Note: the PDK is modified. The flow below ran on IHP SG13G2 with a modified .lib file, in which the cells' delays, pin capacitances and power were randomly rescaled. The results are therefore not those of the original IHP SG13G2. The other PDK files (.lef, .gds, wire RC) are unchanged.

<file path="src/rtl/i2c_req_arbiter.sv">
// Round-robin arbiter that shares one I2C write master among NUM_REQ requesters.
// Optional macro I2C_TIMEOUT_EN adds a WAIT_DONE timeout that raises err and moves on.
module i2c_req_arbiter #(
    parameter int NUM_REQ     = 4,
    parameter int GAP_CYCLES  = 300000,
    parameter int TIMEOUT_CYC = 1000000
) (
    input  logic                 clk,
    input  logic                 rst_n,
    input  logic [NUM_REQ-1:0]   req,
    input  logic [8*NUM_REQ-1:0] req_addr,
    input  logic [8*NUM_REQ-1:0] req_data,
    output logic [NUM_REQ-1:0]   ack,
    output logic [NUM_REQ-1:0]   overrun,
    input  logic                 clr_overrun,
    output logic                 i2c_start,
    output logic [7:0]           i2c_addr,
    output logic [7:0]           i2c_data,
    input  logic                 i2c_done,
    input  logic                 i2c_nack,
    output logic                 err,
    output logic [2:0]           grant_id,
    output logic                 busy
);

    // state     | meaning
    // IDLE      | waiting for a pending request, picks the next one round-robin
    // ISSUE     | one-cycle start strobe to the I2C master
    // WAIT_DONE | transaction in flight, waiting for i2c_done (or timeout)
    // GAP       | guard interval before the next transaction may start
    typedef enum logic [1:0] {IDLE, ISSUE, WAIT_DONE, GAP} state_t;

    localparam int IW      = $clog2(NUM_REQ);
    localparam int CNT_MAX = (GAP_CYCLES > TIMEOUT_CYC) ? GAP_CYCLES : TIMEOUT_CYC;
    localparam int CW      = $clog2(CNT_MAX) + 1;

    state_t               state;
    logic [NUM_REQ-1:0]   pending;
    logic [NUM_REQ-1:0]   pending_nxt;
    logic [NUM_REQ-1:0]   overrun_nxt;
    logic [7:0]           slot_addr [NUM_REQ];
    logic [7:0]           slot_data [NUM_REQ];
    logic [IW-1:0]        rr_ptr;
    logic [IW-1:0]        grant_idx;
    logic [IW-1:0]        rr_next;
    logic [IW-1:0]        sel_idx;
    logic                 sel_found;
    logic                 take;
    logic [CW-1:0]        cnt;

    always_comb begin
        sel_found = 1'b0;
        sel_idx   = '0;
        for (int k = 0; k < NUM_REQ; k++) begin
            if (!sel_found && pending[(int'(rr_ptr) + k) % NUM_REQ]) begin
                sel_found = 1'b1;
                sel_idx   = IW'((int'(rr_ptr) + k) % NUM_REQ);
            end
        end
    end

    assign take    = (state == IDLE) && sel_found;
    assign rr_next = IW'((int'(grant_idx) + 1) % NUM_REQ);

    // A request on the same edge its slot is granted re-pends without counting as an overrun.
    always_comb begin
        pending_nxt = pending;
        overrun_nxt = clr_overrun ? '0 : overrun;
        if (take)
            pending_nxt[sel_idx] = 1'b0;
        for (int i = 0; i < NUM_REQ; i++) begin
            if (req[i]) begin
                if (pending[i] && !(take && sel_idx == IW'(i)))
                    overrun_nxt[i] = 1'b1;
                pending_nxt[i] = 1'b1;
            end
        end
    end

    always_ff @(posedge clk or negedge rst_n) begin
        if (!rst_n) begin
            state     <= IDLE;
            pending   <= '0;
            overrun   <= '0;
            rr_ptr    <= '0;
            grant_idx <= '0;
            grant_id  <= '0;
            cnt       <= '0;
            ack       <= '0;
            err       <= 1'b0;
            busy      <= 1'b0;
            i2c_start <= 1'b0;
            i2c_addr  <= '0;
            i2c_data  <= '0;
            for (int i = 0; i < NUM_REQ; i++) begin
                slot_addr[i] <= '0;
                slot_data[i] <= '0;
            end
        end else begin
            i2c_start <= 1'b0;
            ack       <= '0;
            err       <= 1'b0;
            pending   <= pending_nxt;
            overrun   <= overrun_nxt;
            for (int i = 0; i < NUM_REQ; i++) begin
                if (req[i]) begin
                    slot_addr[i] <= req_addr[8*i +: 8];
                    slot_data[i] <= req_data[8*i +: 8];
                end
            end

            case (state)
                IDLE: begin
                    if (sel_found) begin
                        i2c_addr  <= slot_addr[sel_idx];
                        i2c_data  <= slot_data[sel_idx];
                        grant_idx <= sel_idx;
                        grant_id  <= 3'(sel_idx);
                        i2c_start <= 1'b1;
                        busy      <= 1'b1;
                        state     <= ISSUE;
                    end
                end
                ISSUE: begin
                    cnt   <= '0;
                    state <= WAIT_DONE;
                end
                WAIT_DONE: begin
                    if (i2c_done) begin
                        for (int i = 0; i < NUM_REQ; i++)
                            ack[i] <= (grant_idx == IW'(i));
                        err    <= i2c_nack;
                        rr_ptr <= rr_next;
                        cnt    <= '0;
                        if (GAP_CYCLES == 0) begin
                            busy  <= 1'b0;
                            state <= IDLE;
                        end else begin
                            state <= GAP;
                        end
                    end
`ifdef I2C_TIMEOUT_EN
                    else if (cnt == CW'(TIMEOUT_CYC - 1)) begin
                        err    <= 1'b1;
                        rr_ptr <= rr_next;
                        cnt    <= '0;
                        if (GAP_CYCLES == 0) begin
                            busy  <= 1'b0;
                            state <= IDLE;
                        end else begin
                            state <= GAP;
                        end
                    end else begin
                        cnt <= cnt + CW'(1);
                    end
`endif
                end
                GAP: begin
                    if (cnt == CW'(GAP_CYCLES - 1)) begin
                        cnt   <= '0;
                        busy  <= 1'b0;
                        state <= IDLE;
                    end else begin
                        cnt <= cnt + CW'(1);
                    end
                end
                default: state <= IDLE;
            endcase
        end
    end

endmodule

</file>
<file path="config.mk">
export PLATFORM = ihp-sg13g2
export DESIGN_NAME = i2c_req_arbiter
export DESIGN_NICKNAME = d
export VERILOG_FILES = /design/src/rtl/i2c_req_arbiter.sv
export SDC_FILE = /design/constraint.sdc
export NUM_CORES = 1
export LEC_CHECK = 0
export ABC_AREA = 1
export BUFFER_PORTS_ARGS = -buffer_cell sg13g2_buf_1
export CAP_MARGIN = 20
export CELL_PAD_IN_SITES_DETAIL_PLACEMENT = 0
export CELL_PAD_IN_SITES_GLOBAL_PLACEMENT = 1
export CORE_MARGIN = 20
export CORE_UTILIZATION = 49
export CTS_CLUSTER_SIZE = 6
export DETAILED_ROUTE_END_ITERATION = 16
export GPL_TIMING_DRIVEN = 0
export LIB_FILES = /design/modified/sg13g2_stdcell_typ_1p20V_25C.lib
export PLACE_DENSITY_LB_ADDON = 0.25
export SLEW_MARGIN = 25
export SYNTH_ARGS = -nofsm -noshare
export SYNTH_HDL_FRONTEND = slang
export SYNTH_SLANG_ARGS = --single-unit
</file>
<file path="constraint.sdc">
create_clock -name clk -period 1.9 [get_ports clk]
set_clock_uncertainty 0.1 [all_clocks]
set_input_delay 0.095 -clock clk [delete_from_list [all_inputs] [get_ports clk]]
set_output_delay 0.095 -clock clk [all_outputs]
set_load 0.01 [all_outputs]
</file>
<file path="ihp-sg13g2_excerpts/config.mk">
# Some lines of ihp-sg13g2/config.mk
# A value set with ?= is a default, which the design's own settings replace.
export DONT_USE_CELLS += \
sg13g2_lgcp_1 \
sg13g2_sighold \
sg13g2_slgcp_1 \
sg13g2_dfrbp_2
export IO_PLACER_V ?= Metal2
export IO_PLACER_H ?= Metal3
export CORE_MARGIN ?= 17.5
export PLACE_DENSITY ?= 0.65
export MIN_ROUTING_LAYER    ?= Metal2
export MAX_ROUTING_LAYER    ?= Metal5
</file>
<file path="ihp-sg13g2_excerpts/tech.lef">
# Some lines of ihp-sg13g2/lef/sg13g2_tech.lef
LAYER Metal1
  TYPE ROUTING ;
  DIRECTION HORIZONTAL ;
  PITCH 0.42 ;
  WIDTH 0.16 ;
END Metal1
LAYER Metal2
  TYPE ROUTING ;
  DIRECTION VERTICAL ;
  PITCH 0.48 ;
  WIDTH 0.20 ;
END Metal2
LAYER Metal3
  TYPE ROUTING ;
  DIRECTION HORIZONTAL ;
  PITCH 0.42 ;
  WIDTH 0.20 ;
END Metal3
LAYER Metal4
  TYPE ROUTING ;
  DIRECTION VERTICAL ;
  PITCH 0.48 ;
  WIDTH 0.20 ;
END Metal4
LAYER Metal5
  TYPE ROUTING ;
  DIRECTION HORIZONTAL ;
  PITCH 0.42 ;
  WIDTH 0.20 ;
END Metal5
# Some lines of ihp-sg13g2/lef/sg13g2_stdcell.lef
SITE CoreSite
  CLASS CORE ;
  SIZE 0.48 BY 3.78 ;
END CoreSite
</file>
<file path="ihp-sg13g2_excerpts/setRC.tcl">
# Some lines of ihp-sg13g2/setRC.tcl
# Resistance in kohm and capacitance in pF, per um of wire. Final timing uses extracted values instead.
set_layer_rc -layer Metal2 -resistance 2.53519E-03 -capacitance 1.69121E-04
set_layer_rc -layer Metal3 -resistance 1.54329E-03 -capacitance 1.82832E-04
set_layer_rc -layer Metal4 -resistance 6.31424E-04 -capacitance 1.66454E-04
set_layer_rc -layer Metal5 -resistance 6.84051E-04 -capacitance 8.57431E-05
set_wire_rc -signal -resistance 2.07259E-03 -capacitance 1.73072E-04
set_wire_rc -clock -resistance 2.48603E-03 -capacitance 1.44812E-04
</file>
<file path="ihp-sg13g2_excerpts/modified/cells.lib">
/* modified .lib (not the original values) */
/* An excerpt, not the whole library; the values are the modified ones that the flow read. It holds,
   for a selection of cell families, the type with the most instances after synthesis. It also
   covers part of the worst setup path after layout. Delay tables are given for some arcs of that
   path, cut to the rows and columns near its slews and loads. Where several tables fit an arc's
   edges, the slowest sets its delay; tables that set no delay on this path are left out. Further
   tables are examples, with their first few index points only. Everything else is left out. */
/* /design/modified/sg13g2_stdcell_typ_1p20V_25C.lib (modified) */
library (sg13g2_stdcell_typ_1p20V_25C) {
  delay_model : table_lookup;
  capacitive_load_unit (1,pf);
  leakage_power_unit : "1pW";
  time_unit : "1ns";
  voltage_unit : "1V";
  nom_voltage : 1.2;
  power_lut_template (POWER_7x7ds1) {
    variable_1 : input_transition_time;
    variable_2 : total_output_net_capacitance;
  }
  lu_table_template (TIMING_DELAY_7x7ds1) {
    variable_1 : input_net_transition;
    variable_2 : total_output_net_capacitance;
  }
  power_lut_template (passive_POWER_7x1ds1) {
    variable_1 : input_transition_time;
  }
  cell (sg13g2_a21oi_1) {
    area : 9.072;
    cell_leakage_power : 115.622;
    pin (Y) {
      direction : "output";
      function : "!((A1*A2)+B1)";
      max_capacitance : 0.3;
      timing () {
        related_pin : "B1";
        timing_sense : negative_unate;
        timing_type : combinational;
        when : "(A1 * !A2)";
        cell_rise (TIMING_DELAY_7x7ds1) {
          index_1 ("0.0186, 0.0966");
          index_2 ("0.001, 0.0234");
          values ( \
            "0.0265511, 0.106729", \
            "0.0428845, 0.127871" \
          );
        }
      }
    }
    pin (A1) {
      direction : "input";
      capacitance : 0.00310434;
      rise_capacitance : 0.0030755;
      fall_capacitance : 0.00313318;
    }
    pin (A2) {
      direction : "input";
      capacitance : 0.00314097;
      rise_capacitance : 0.00318869;
      fall_capacitance : 0.00309325;
    }
    pin (B1) {
      direction : "input";
      capacitance : 0.00296464;
      rise_capacitance : 0.00303726;
      fall_capacitance : 0.00289202;
    }
  }
  cell (sg13g2_buf_1) {
    area : 7.2576;
    cell_leakage_power : 116.936;
    pin (X) {
      direction : "output";
      function : "A";
      max_capacitance : 0.3;
      timing () {
        related_pin : "A";
        timing_sense : positive_unate;
        timing_type : combinational;
        cell_rise (TIMING_DELAY_7x7ds1) {
          index_1 ("0.0186, 0.0966");
          index_2 ("0.039, 0.0648");
          values ( \
            "0.14618, 0.212353", \
            "0.177445, 0.243515" \
          );
        }
      }
    }
    pin (A) {
      direction : "input";
      capacitance : 0.00217285;
      rise_capacitance : 0.00220102;
      fall_capacitance : 0.00214469;
    }
  }
  cell (sg13g2_buf_2) {
    area : 9.072;
    pin (X) {
      direction : "output";
      function : "A";
      max_capacitance : 0.6;
      timing () {
        related_pin : "A";
        timing_sense : positive_unate;
        timing_type : combinational;
        cell_rise (TIMING_DELAY_7x7ds1) {
          index_1 ("0.0966, 0.174, 0.3294, 0.6408");
          index_2 ("0.001, 0.0468, 0.078");
          values ( \
            "0.0860277, 0.151545, 0.191765", \
            "0.108314, 0.175195, 0.215476", \
            "0.140569, 0.21134, 0.250965", \
            "0.184862, 0.264729, 0.303939" \
          );
        }
      }
    }
    pin (A) {
      direction : "input";
      capacitance : 0.00251449;
      rise_capacitance : 0.00255648;
      fall_capacitance : 0.0024725;
    }
  }
  cell (sg13g2_dfrbpq_1) {
    area : 48.9888;
    cell_leakage_power : 377.782;
    pin (Q) {
      direction : "output";
      function : "IQ";
      max_capacitance : 0.3;
      timing () {
        related_pin : "CLK";
        timing_sense : non_unate;
        timing_type : rising_edge;
        cell_rise (TIMING_DELAY_7x7ds1) {
          index_1 ("0.0186, 0.0966");
          index_2 ("0.0234, 0.039");
          values ( \
            "0.150658, 0.180113", \
            "0.176597, 0.206131" \
          );
        }
      }
    }
    pin (CLK) {
      direction : "input";
      capacitance : 0.00360058;
      rise_capacitance : 0.00386016;
      fall_capacitance : 0.00329775;
      internal_power () {
        rise_power (passive_POWER_7x1ds1) {
          index_1 ("0.0186, 0.0966");
          values ( \
            "0.010384, 0.0100209" \
          );
        }
      }
    }
    pin (D) {
      direction : "input";
      capacitance : 0.00184551;
      rise_capacitance : 0.00183239;
      fall_capacitance : 0.00185864;
    }
    pin (RESET_B) {
      direction : "input";
      capacitance : 0.00661266;
      rise_capacitance : 0.00662557;
      fall_capacitance : 0.00660189;
    }
    ff (IQ,IQN) {
      clear : "RESET_B'";
      clocked_on : "CLK";
      next_state : "D";
    }
  }
  cell (sg13g2_inv_1) {
    area : 5.4432;
    cell_leakage_power : 45.3623;
    pin (Y) {
      direction : "output";
      function : "!(A)";
      max_capacitance : 0.3;
      timing () {
        related_pin : "A";
        timing_sense : negative_unate;
        timing_type : combinational;
        cell_rise (TIMING_DELAY_7x7ds1) {
          index_1 ("0.0186, 0.0966, 0.174");
          index_2 ("0.001, 0.0234");
          values ( \
            "0.0183026, 0.0755582", \
            "0.0354517, 0.113367", \
            "0.0440188, 0.143317" \
          );
        }
      }
    }
    pin (A) {
      direction : "input";
      capacitance : 0.00321154;
      rise_capacitance : 0.0032695;
      fall_capacitance : 0.0031536;
    }
  }
  cell (sg13g2_mux2_1) {
    area : 18.144;
    cell_leakage_power : 137.95;
    pin (X) {
      direction : "output";
      function : "(!S*A0)+(S*A1)";
      max_capacitance : 0.3;
      timing () {
        related_pin : "A0";
        timing_sense : positive_unate;
        timing_type : combinational;
        cell_rise (TIMING_DELAY_7x7ds1) {
          index_1 ("0.0186, 0.0966");
          index_2 ("0.001, 0.0234");
          values ( \
            "0.0606548, 0.114873", \
            "0.08792, 0.142394" \
          );
        }
      }
      internal_power () {
        related_pin : "S";
        rise_power (POWER_7x7ds1) {
          index_1 ("0.0186, 0.0966");
          index_2 ("0.001, 0.0234");
          values ( \
            "0.00526453, 0.00548527", \
            "0.00521155, 0.0054211" \
          );
        }
      }
    }
    pin (A0) {
      direction : "input";
      capacitance : 0.00275274;
      rise_capacitance : 0.00279478;
      fall_capacitance : 0.0027107;
    }
    pin (A1) {
      direction : "input";
      capacitance : 0.00285576;
      rise_capacitance : 0.00289763;
      fall_capacitance : 0.0028139;
    }
    pin (S) {
      direction : "input";
      capacitance : 0.00499981;
      rise_capacitance : 0.00504562;
      fall_capacitance : 0.00495399;
    }
  }
  cell (sg13g2_nand2_1) {
    area : 7.2576;
    cell_leakage_power : 77.9958;
    pin (Y) {
      direction : "output";
      function : "!(A*B)";
      max_capacitance : 0.3;
    }
    pin (A) {
      direction : "input";
      capacitance : 0.0031168;
      rise_capacitance : 0.00316185;
      fall_capacitance : 0.00307176;
    }
    pin (B) {
      direction : "input";
      capacitance : 0.00321637;
      rise_capacitance : 0.00334371;
      fall_capacitance : 0.00308902;
    }
  }
  cell (sg13g2_nand3_1) {
    area : 9.072;
    pin (Y) {
      direction : "output";
      function : "!(A*B*C)";
      max_capacitance : 0.3;
      timing () {
        related_pin : "A";
        timing_sense : negative_unate;
        timing_type : combinational;
        cell_rise (TIMING_DELAY_7x7ds1) {
          index_1 ("0.0186, 0.0966, 0.174");
          index_2 ("0.001, 0.0234");
          values ( \
            "0.0199825, 0.069722", \
            "0.0384495, 0.103247", \
            "0.0476131, 0.129888" \
          );
        }
      }
    }
    pin (A) {
      direction : "input";
      capacitance : 0.00311015;
      rise_capacitance : 0.003149;
      fall_capacitance : 0.0030713;
    }
    pin (B) {
      direction : "input";
      capacitance : 0.00325025;
      rise_capacitance : 0.0033641;
      fall_capacitance : 0.0031364;
    }
    pin (C) {
      direction : "input";
      capacitance : 0.0032175;
      rise_capacitance : 0.00334827;
      fall_capacitance : 0.00308674;
    }
  }
  cell (sg13g2_nor2_1) {
    area : 7.2576;
    cell_leakage_power : 77.9481;
    pin (Y) {
      direction : "output";
      function : "!(A+B)";
      max_capacitance : 0.3;
      timing () {
        related_pin : "B";
        timing_sense : negative_unate;
        timing_type : combinational;
        cell_fall (TIMING_DELAY_7x7ds1) {
          index_1 ("0.0186, 0.0966, 0.174, 0.3294, 0.6408");
          index_2 ("0.001, 0.0234, 0.039");
          values ( \
            "0.0116275, 0.0390825, 0.0573518", \
            "0.0228941, 0.0634839, 0.0833112", \
            "0.0289081, 0.0817032, 0.10504", \
            "0.0365007, 0.108946, 0.139022", \
            "0.0462816, 0.148816, 0.18978" \
          );
        }
      }
      internal_power () {
        related_pin : "B";
        rise_power (POWER_7x7ds1) {
          index_1 ("0.0186, 0.0966, 0.174");
          index_2 ("0.001, 0.0234");
          values ( \
            "0.00150292, 0.00178403", \
            "0.00144679, 0.0016136", \
            "0.00155047, 0.00159872" \
          );
        }
      }
    }
    pin (A) {
      direction : "input";
      capacitance : 0.00407451;
      rise_capacitance : 0.00403632;
      fall_capacitance : 0.0041127;
    }
    pin (B) {
      direction : "input";
      capacitance : 0.00391154;
      rise_capacitance : 0.00401031;
      fall_capacitance : 0.00381276;
    }
  }
  cell (sg13g2_o21ai_1) {
    area : 9.072;
    cell_leakage_power : 91.1808;
    pin (Y) {
      direction : "output";
      function : "!((A1+A2)*B1)";
      max_capacitance : 0.3;
      timing () {
        related_pin : "A1";
        timing_sense : negative_unate;
        timing_type : combinational;
        cell_rise (TIMING_DELAY_7x7ds1) {
          index_1 ("0.0186, 0.0966");
          index_2 ("0.001, 0.0234");
          values ( \
            "0.0661731, 0.221391", \
            "0.0943948, 0.253472" \
          );
        }
      }
    }
    pin (A1) {
      direction : "input";
      capacitance : 0.00360756;
      rise_capacitance : 0.00370667;
      fall_capacitance : 0.00350844;
    }
    pin (A2) {
      direction : "input";
      capacitance : 0.00357444;
      rise_capacitance : 0.00377447;
      fall_capacitance : 0.00337442;
    }
    pin (B1) {
      direction : "input";
      capacitance : 0.0034343;
      rise_capacitance : 0.00353059;
      fall_capacitance : 0.00333801;
    }
  }
  cell (sg13g2_or2_1) {
    area : 9.072;
    cell_leakage_power : 87.3202;
    pin (X) {
      direction : "output";
      function : "(A+B)";
      max_capacitance : 0.3;
      timing () {
        related_pin : "A";
        timing_sense : positive_unate;
        timing_type : combinational;
        cell_rise (TIMING_DELAY_7x7ds1) {
          index_1 ("0.0186, 0.0966, 0.174");
          index_2 ("0.001, 0.0234, 0.039");
          values ( \
            "0.0310017, 0.0672876, 0.0911757", \
            "0.0514417, 0.0880154, 0.111933", \
            "0.0646234, 0.101675, 0.12557" \
          );
        }
      }
    }
    pin (A) {
      direction : "input";
      capacitance : 0.00234531;
      rise_capacitance : 0.00233634;
      fall_capacitance : 0.00235428;
    }
    pin (B) {
      direction : "input";
      capacitance : 0.00218226;
      rise_capacitance : 0.00223151;
      fall_capacitance : 0.00213301;
    }
  }
  cell (sg13g2_tielo) {
    area : 7.2576;
    cell_leakage_power : 41.6506;
    pin (L_LO) {
      direction : "output";
      function : "0";
    }
  }
  cell (sg13g2_xnor2_1) {
    area : 14.5152;
    cell_leakage_power : 222.034;
    pin (Y) {
      direction : "output";
      function : "!(A^B)";
      max_capacitance : 0.3;
      timing () {
        related_pin : "A";
        timing_sense : non_unate;
        timing_type : combinational;
        cell_rise (TIMING_DELAY_7x7ds1) {
          index_1 ("0.0186, 0.0966, 0.174");
          index_2 ("0.001, 0.0234");
          values ( \
            "0.0293739, 0.100664", \
            "0.0442464, 0.118035", \
            "0.0534855, 0.133038" \
          );
        }
      }
    }
    pin (A) {
      direction : "input";
      capacitance : 0.00730833;
      rise_capacitance : 0.00735147;
      fall_capacitance : 0.00726518;
    }
    pin (B) {
      direction : "input";
      capacitance : 0.0066148;
      rise_capacitance : 0.00664249;
      fall_capacitance : 0.00658711;
    }
  }
}
</file>
# results with the modified .lib
# The excerpt's cells in the synthesized netlist
[synth_cell_usage]
columns = ["lib_cell", "n", "area_um2"]
rows = [
  ["dfrbpq_1", 122, 5976.6],
  ["nor2_1", 117, 849.1],
  ["inv_1", 70, 381.0],
  ["a21oi_1", 64, 580.6],
  ["mux2_1", 34, 616.9],
  ["nand2_1", 28, 203.2],
  ["o21ai_1", 17, 154.2],
  ["buf_1", 12, 87.1],
  ["nand3_1", 11, 99.8],
  ["buf_2", 2, 18.1],
  ["or2_1", 2, 18.1],
  ["xnor2_1", 1, 14.5],
  ["tielo", 1, 7.3],
  ["types not in the excerpt (17)", 115, 1337.2],
  ["all cells", 596, 10343.9],
]

# Worst setup path after layout, arc by arc
# Extracted parasitics: loads include the wires, and delays are computed at the effective capacitance, not at the whole load.
[layout_path_start]
path_kind = "register to register"
launch_clk_at_ns = 0.3235
[layout_arcs]
columns = ["lib_cell", "arc", "edges", "input_wire_delay_ns", "input_slew_ns", "fanout", "load_pF", "arc_delay_ns", "t_out_ns"]
rows = [
  ["dfrbpq_1", "CLK -> Q", "rise -> rise", 0.0000, 0.0219, 2, 0.0241, 0.1529, 0.4764],
  ["buf_16", "A -> X", "rise -> rise", 0.0003, 0.0706, 3, 0.0141, 0.0770, 0.5537],
  ["buf_1", "A -> X", "rise -> rise", 0.0001, 0.0185, 8, 0.0442, 0.1593, 0.7131],
  ["nor2_1", "B -> Y", "rise -> fall", 0.0004, 0.1701, 1, 0.0032, 0.0337, 0.7472],
  ["a21oi_1", "B1 -> Y", "fall -> rise", 0.0000, 0.0232, 2, 0.0127, 0.0695, 0.8168],
  ["nor2_1", "B -> Y", "rise -> fall", 0.0001, 0.0801, 2, 0.0083, 0.0328, 0.8496],
  ["nand3_1", "A -> Y", "fall -> rise", 0.0001, 0.0228, 2, 0.0128, 0.0474, 0.8971],
  ["nand2_1", "A -> Y", "rise -> fall", 0.0002, 0.0608, 3, 0.0090, 0.0623, 0.9596],
  ["inv_1", "A -> Y", "fall -> rise", 0.0001, 0.0525, 3, 0.0160, 0.0700, 1.0296],
  ["buf_4", "A -> X", "rise -> rise", 0.0001, 0.0680, 3, 0.0214, 0.1048, 1.1346],
  ["buf_1", "A -> X", "rise -> rise", 0.0001, 0.0359, 8, 0.0647, 0.2183, 1.3529],
  ["buf_2", "A -> X", "rise -> rise", 0.0006, 0.2458, 3, 0.0194, 0.1506, 1.5041],
  ["buf_1", "A -> X", "rise -> rise", 0.0001, 0.0519, 8, 0.0636, 0.2218, 1.7261],
  ["nor2_1", "B -> Y", "rise -> fall", 0.0004, 0.2416, 1, 0.0082, 0.0519, 1.7784],
  ["a21oi_2", "B1 -> Y", "fall -> rise", 0.0001, 0.0370, 1, 0.0036, 0.0326, 1.8111],
]
[layout_path_end]
arrival_time_ns = 1.8111
required_time_ns = 2.0463
path_slack_ns = 0.2352

# results with the modified .lib
==> flow_summary.yaml <==
logic_synthesis:
  avgSynthCellArea_um2: 17.4
  syn_inst: 596
  ys_ff_latch: 122
  ys.flop_type: "dfrbpq_1"
  synthDistinctLibCells: 30
  yosysWarnings: 1
  syn_area_um2: 10300
  synth_fp_nets: 669
  seq_area_frac_synth_pct: 57.8
clocking:
  insertion_delay_ps: 330
  cts_tree: "built"
  cts_resized: 0
  cts_buffers: 49
  clk_pin_slew_ps: 20
  h-tree-depth: 5
  clkSinkCount: 122
  clockBufferDepth: 3
  root_buffer: "buf_8"
floorplan:
  io-pin-count: 103
  die_h_um: 185
  std_cell_rows: 37
  dieArea_um2: 34300
  nWellTaps: 0
  coreArea_um2: 20300
  die_w_um: 185
  start_util_pct: 51.0
setup_path:
  start_kind: "flop"
  cpPeakStageDelay_ps: 220
  rrSetupSlack_ps: 240
  cp_max_fo: 8
  cp_slowest_cell: "buf_1"
  crit_chain: "buf_16 > buf_1 > nor2_1 > a21oi_1 > nor2_1 > nand3_1 > nand2_1 > inv_1 > buf_4 > buf_1 > buf_2 > buf_1 > nor2_1 > a21oi_2"
  critPathKind: "flop to flop"
  end_kind: "flop"
  critPathArrivalTime_ps: 1810
  required_ps: 2050
flow_run:
  maxCapViolations: 0
cells_and_area:
  layout_common_cells: "buf_1 (151), dfrbpq_1 (122), nor2_1 (117), dlygate4sd3_1 (83), inv_1 (70)"
  ff_latch_area_um2: 5980
  n_fill_cell: 881
  multiInputGateArea_um2: 3610
  finalInstanceArea_um2: 14300
  nets: 942
  syn2layout_area_growth_pct: 38.2
  n_antenna_cell: 0
  drive_gt1_share_pct: 11.0
  final_common_cell: "buf_1"
sta:
  rsz0062_at_grt: "no"
  finalHoldViolCount: 0
  fin_crit_sh_pct: 87.6
  relSlewSlack_pct: 87.2
  worst_pin_slew_ps: 321
  fanout_violations: 1
  fmax_mhz: 601
  period_minus_slack_ps: 1660
  setup_violations: 0
  slew_violations: 0
global_routing:
  grt_pass1_vias: 5107
  grt_util_all_layers_pct: 9.42
  grt_max_degree: 17
  grt_pass1_wl_um: 35800
  gr-total-overflow: 0
  antenna_found_initial: 0
placement:
  placed_cell_area_um2: 11400
  gp_congestion: 0.535
  port_buffers: 100
  place_hpwl_um: 17200
detailed_routing:
  drt_pass1_iterations: 4
  final_antenna_net_count: 0
  num_vias: 4869
  wirelength_um: 23100
  vias_per_cell: 5.58
  wl_per_cell_um: 26.5
  drc: 0
  dr.first_iter.drc_count: 225
pwr:
  leakage_uw: 0.410
  power_uw: 9960
  ir_drop_mv: 8.02
  p_per_area_nw_per_um2: 697
run_status:
  violations: "max-fanout violations"
  outcome: "complete, but fails checks"
min_path:
  hold_class: "input port to flop"
[per-layer routing]
layer | GRT usage, % | wire length, um | up-vias
Metal5 | 0 | 0 | -
Metal4 | 0.106 | 648 | 0
Metal3 | 14.0 | 9830 | 92
Metal2 | 24.9 | 12700 | 2200
Metal1 | - | - | 2577
[logic make-up (layout without fill, tap and decap cells)]
group / Yosys count / after routing / share of synthesized area [%]
AND/OR/NAND/NOR: 243 / 243 / 19.3
flip-flops: 122 / 122 / 57.8
AO/OA/AOI/OAI: 98 / 98 / 9.45
buffers and inverters: 97 / 374 / 7.28
multiplexers: 34 / 34 / 5.96
other: 1 / 1 / 0.0702
XOR/XNOR: 1 / 1 / 0.140
[final timing paths]
path,startpoint,end,cells past startpoint
max in group asynchronous,rst_n,slot_data[21]$_DFFE_PN0P_,5
setup / recovery,rr_ptr[0]$_DFFE_PN0P_,i2c_addr[5]$_DFFE_PN0P_,14
setup reg to reg,rr_ptr[0]$_DFFE_PN0P_,i2c_addr[5]$_DFFE_PN0P_,14
min in group asynchronous,rst_n,slot_addr[4]$_DFFE_PN0P_,3
hold reg to reg,grant_id[1]$_DFFE_PN0P_,ack[0]$_DFF_PN0_,1
hold / removal,req[0],slot_addr[31]$_DFFE_PN0P_,3
[stage by stage]
| step | TNS [ps] | hold slack [ps] | cells | utilization (%) | setup slack, ps |
|---|---|---|---|---|---|
| 6_report | 0 | 9.39 | 873 | 70.5 | 235 |
| 5_1_grt | 0 | 3.70 | 873 | 70.5 | 128 |
| 4_1_cts | 0 | 0.101 | 873 | 70.5 | 235 |
| 3_5_place_dp | 0 | 73.4 | 735 | 56.0 | 241 |
| 3_3_place_gp | -179480 | 73.5 | 696 | 54.6 | -1510 |
| 2_1_floorplan | 0 | 47.3 | 596 | - | 893 |
[what timing repair did]
action | 4_1_cts | 5_1_grt
hold endpoints to repair | 80 | 0
hold buffers | 83 | 0
setup endpoints to repair | 0 | 0
setup buffers | 0 | 0
[power by group]
group	internal [uW]	switching, uW
clock	2370	1050
combinational	885	1730
sequential	3770	166
total	7020	2940
[cells in the mapped netlist, types with 3 or more instances]
cell      instances  area [um2]
dfrbpq_1        122        5980
nor2_1          117         849
inv_1            70         381
a21oi_1          64         581
mux2_1           34         617
nor3_1           33         299
nor2b_1          30         272
nand2_1          28         203
o21ai_1          17         154
a21oi_2          14         203
buf_1            12        87.1
nand3_1          11        99.8
nor2_2            7        76.2
nand2b_1          6        54.4
inv_4             5        54.4
buf_16            3         136
nor4_1            3        32.7
[worst max-delay path, delay by kind of cell, from the launching register on]
family          cells  cell delay [ps]
buf+inv             7             1000
simple gates        5              220
flops               1              150
compound gates      2              100
[cell type report]
type                            count  area share, %
Sequential cell                   122           41.8
Multi-Input combinational cell    376           25.2
Timing Repair Buffer              222           16.5
Clock buffer                       55           11.1
Inverter                           77           3.15
Buffer                             20           2.12
Tie cell                            1         0.0508
[registers in the layout, indices dropped and copies added (netlist names), 4 cells and up]
signal	flops
slot_data	32
overrun	4
cnt	21
pending	4
ack	4
i2c_addr	8
i2c_data	8
slot_addr	32
(Power assumes the default switching activity.)
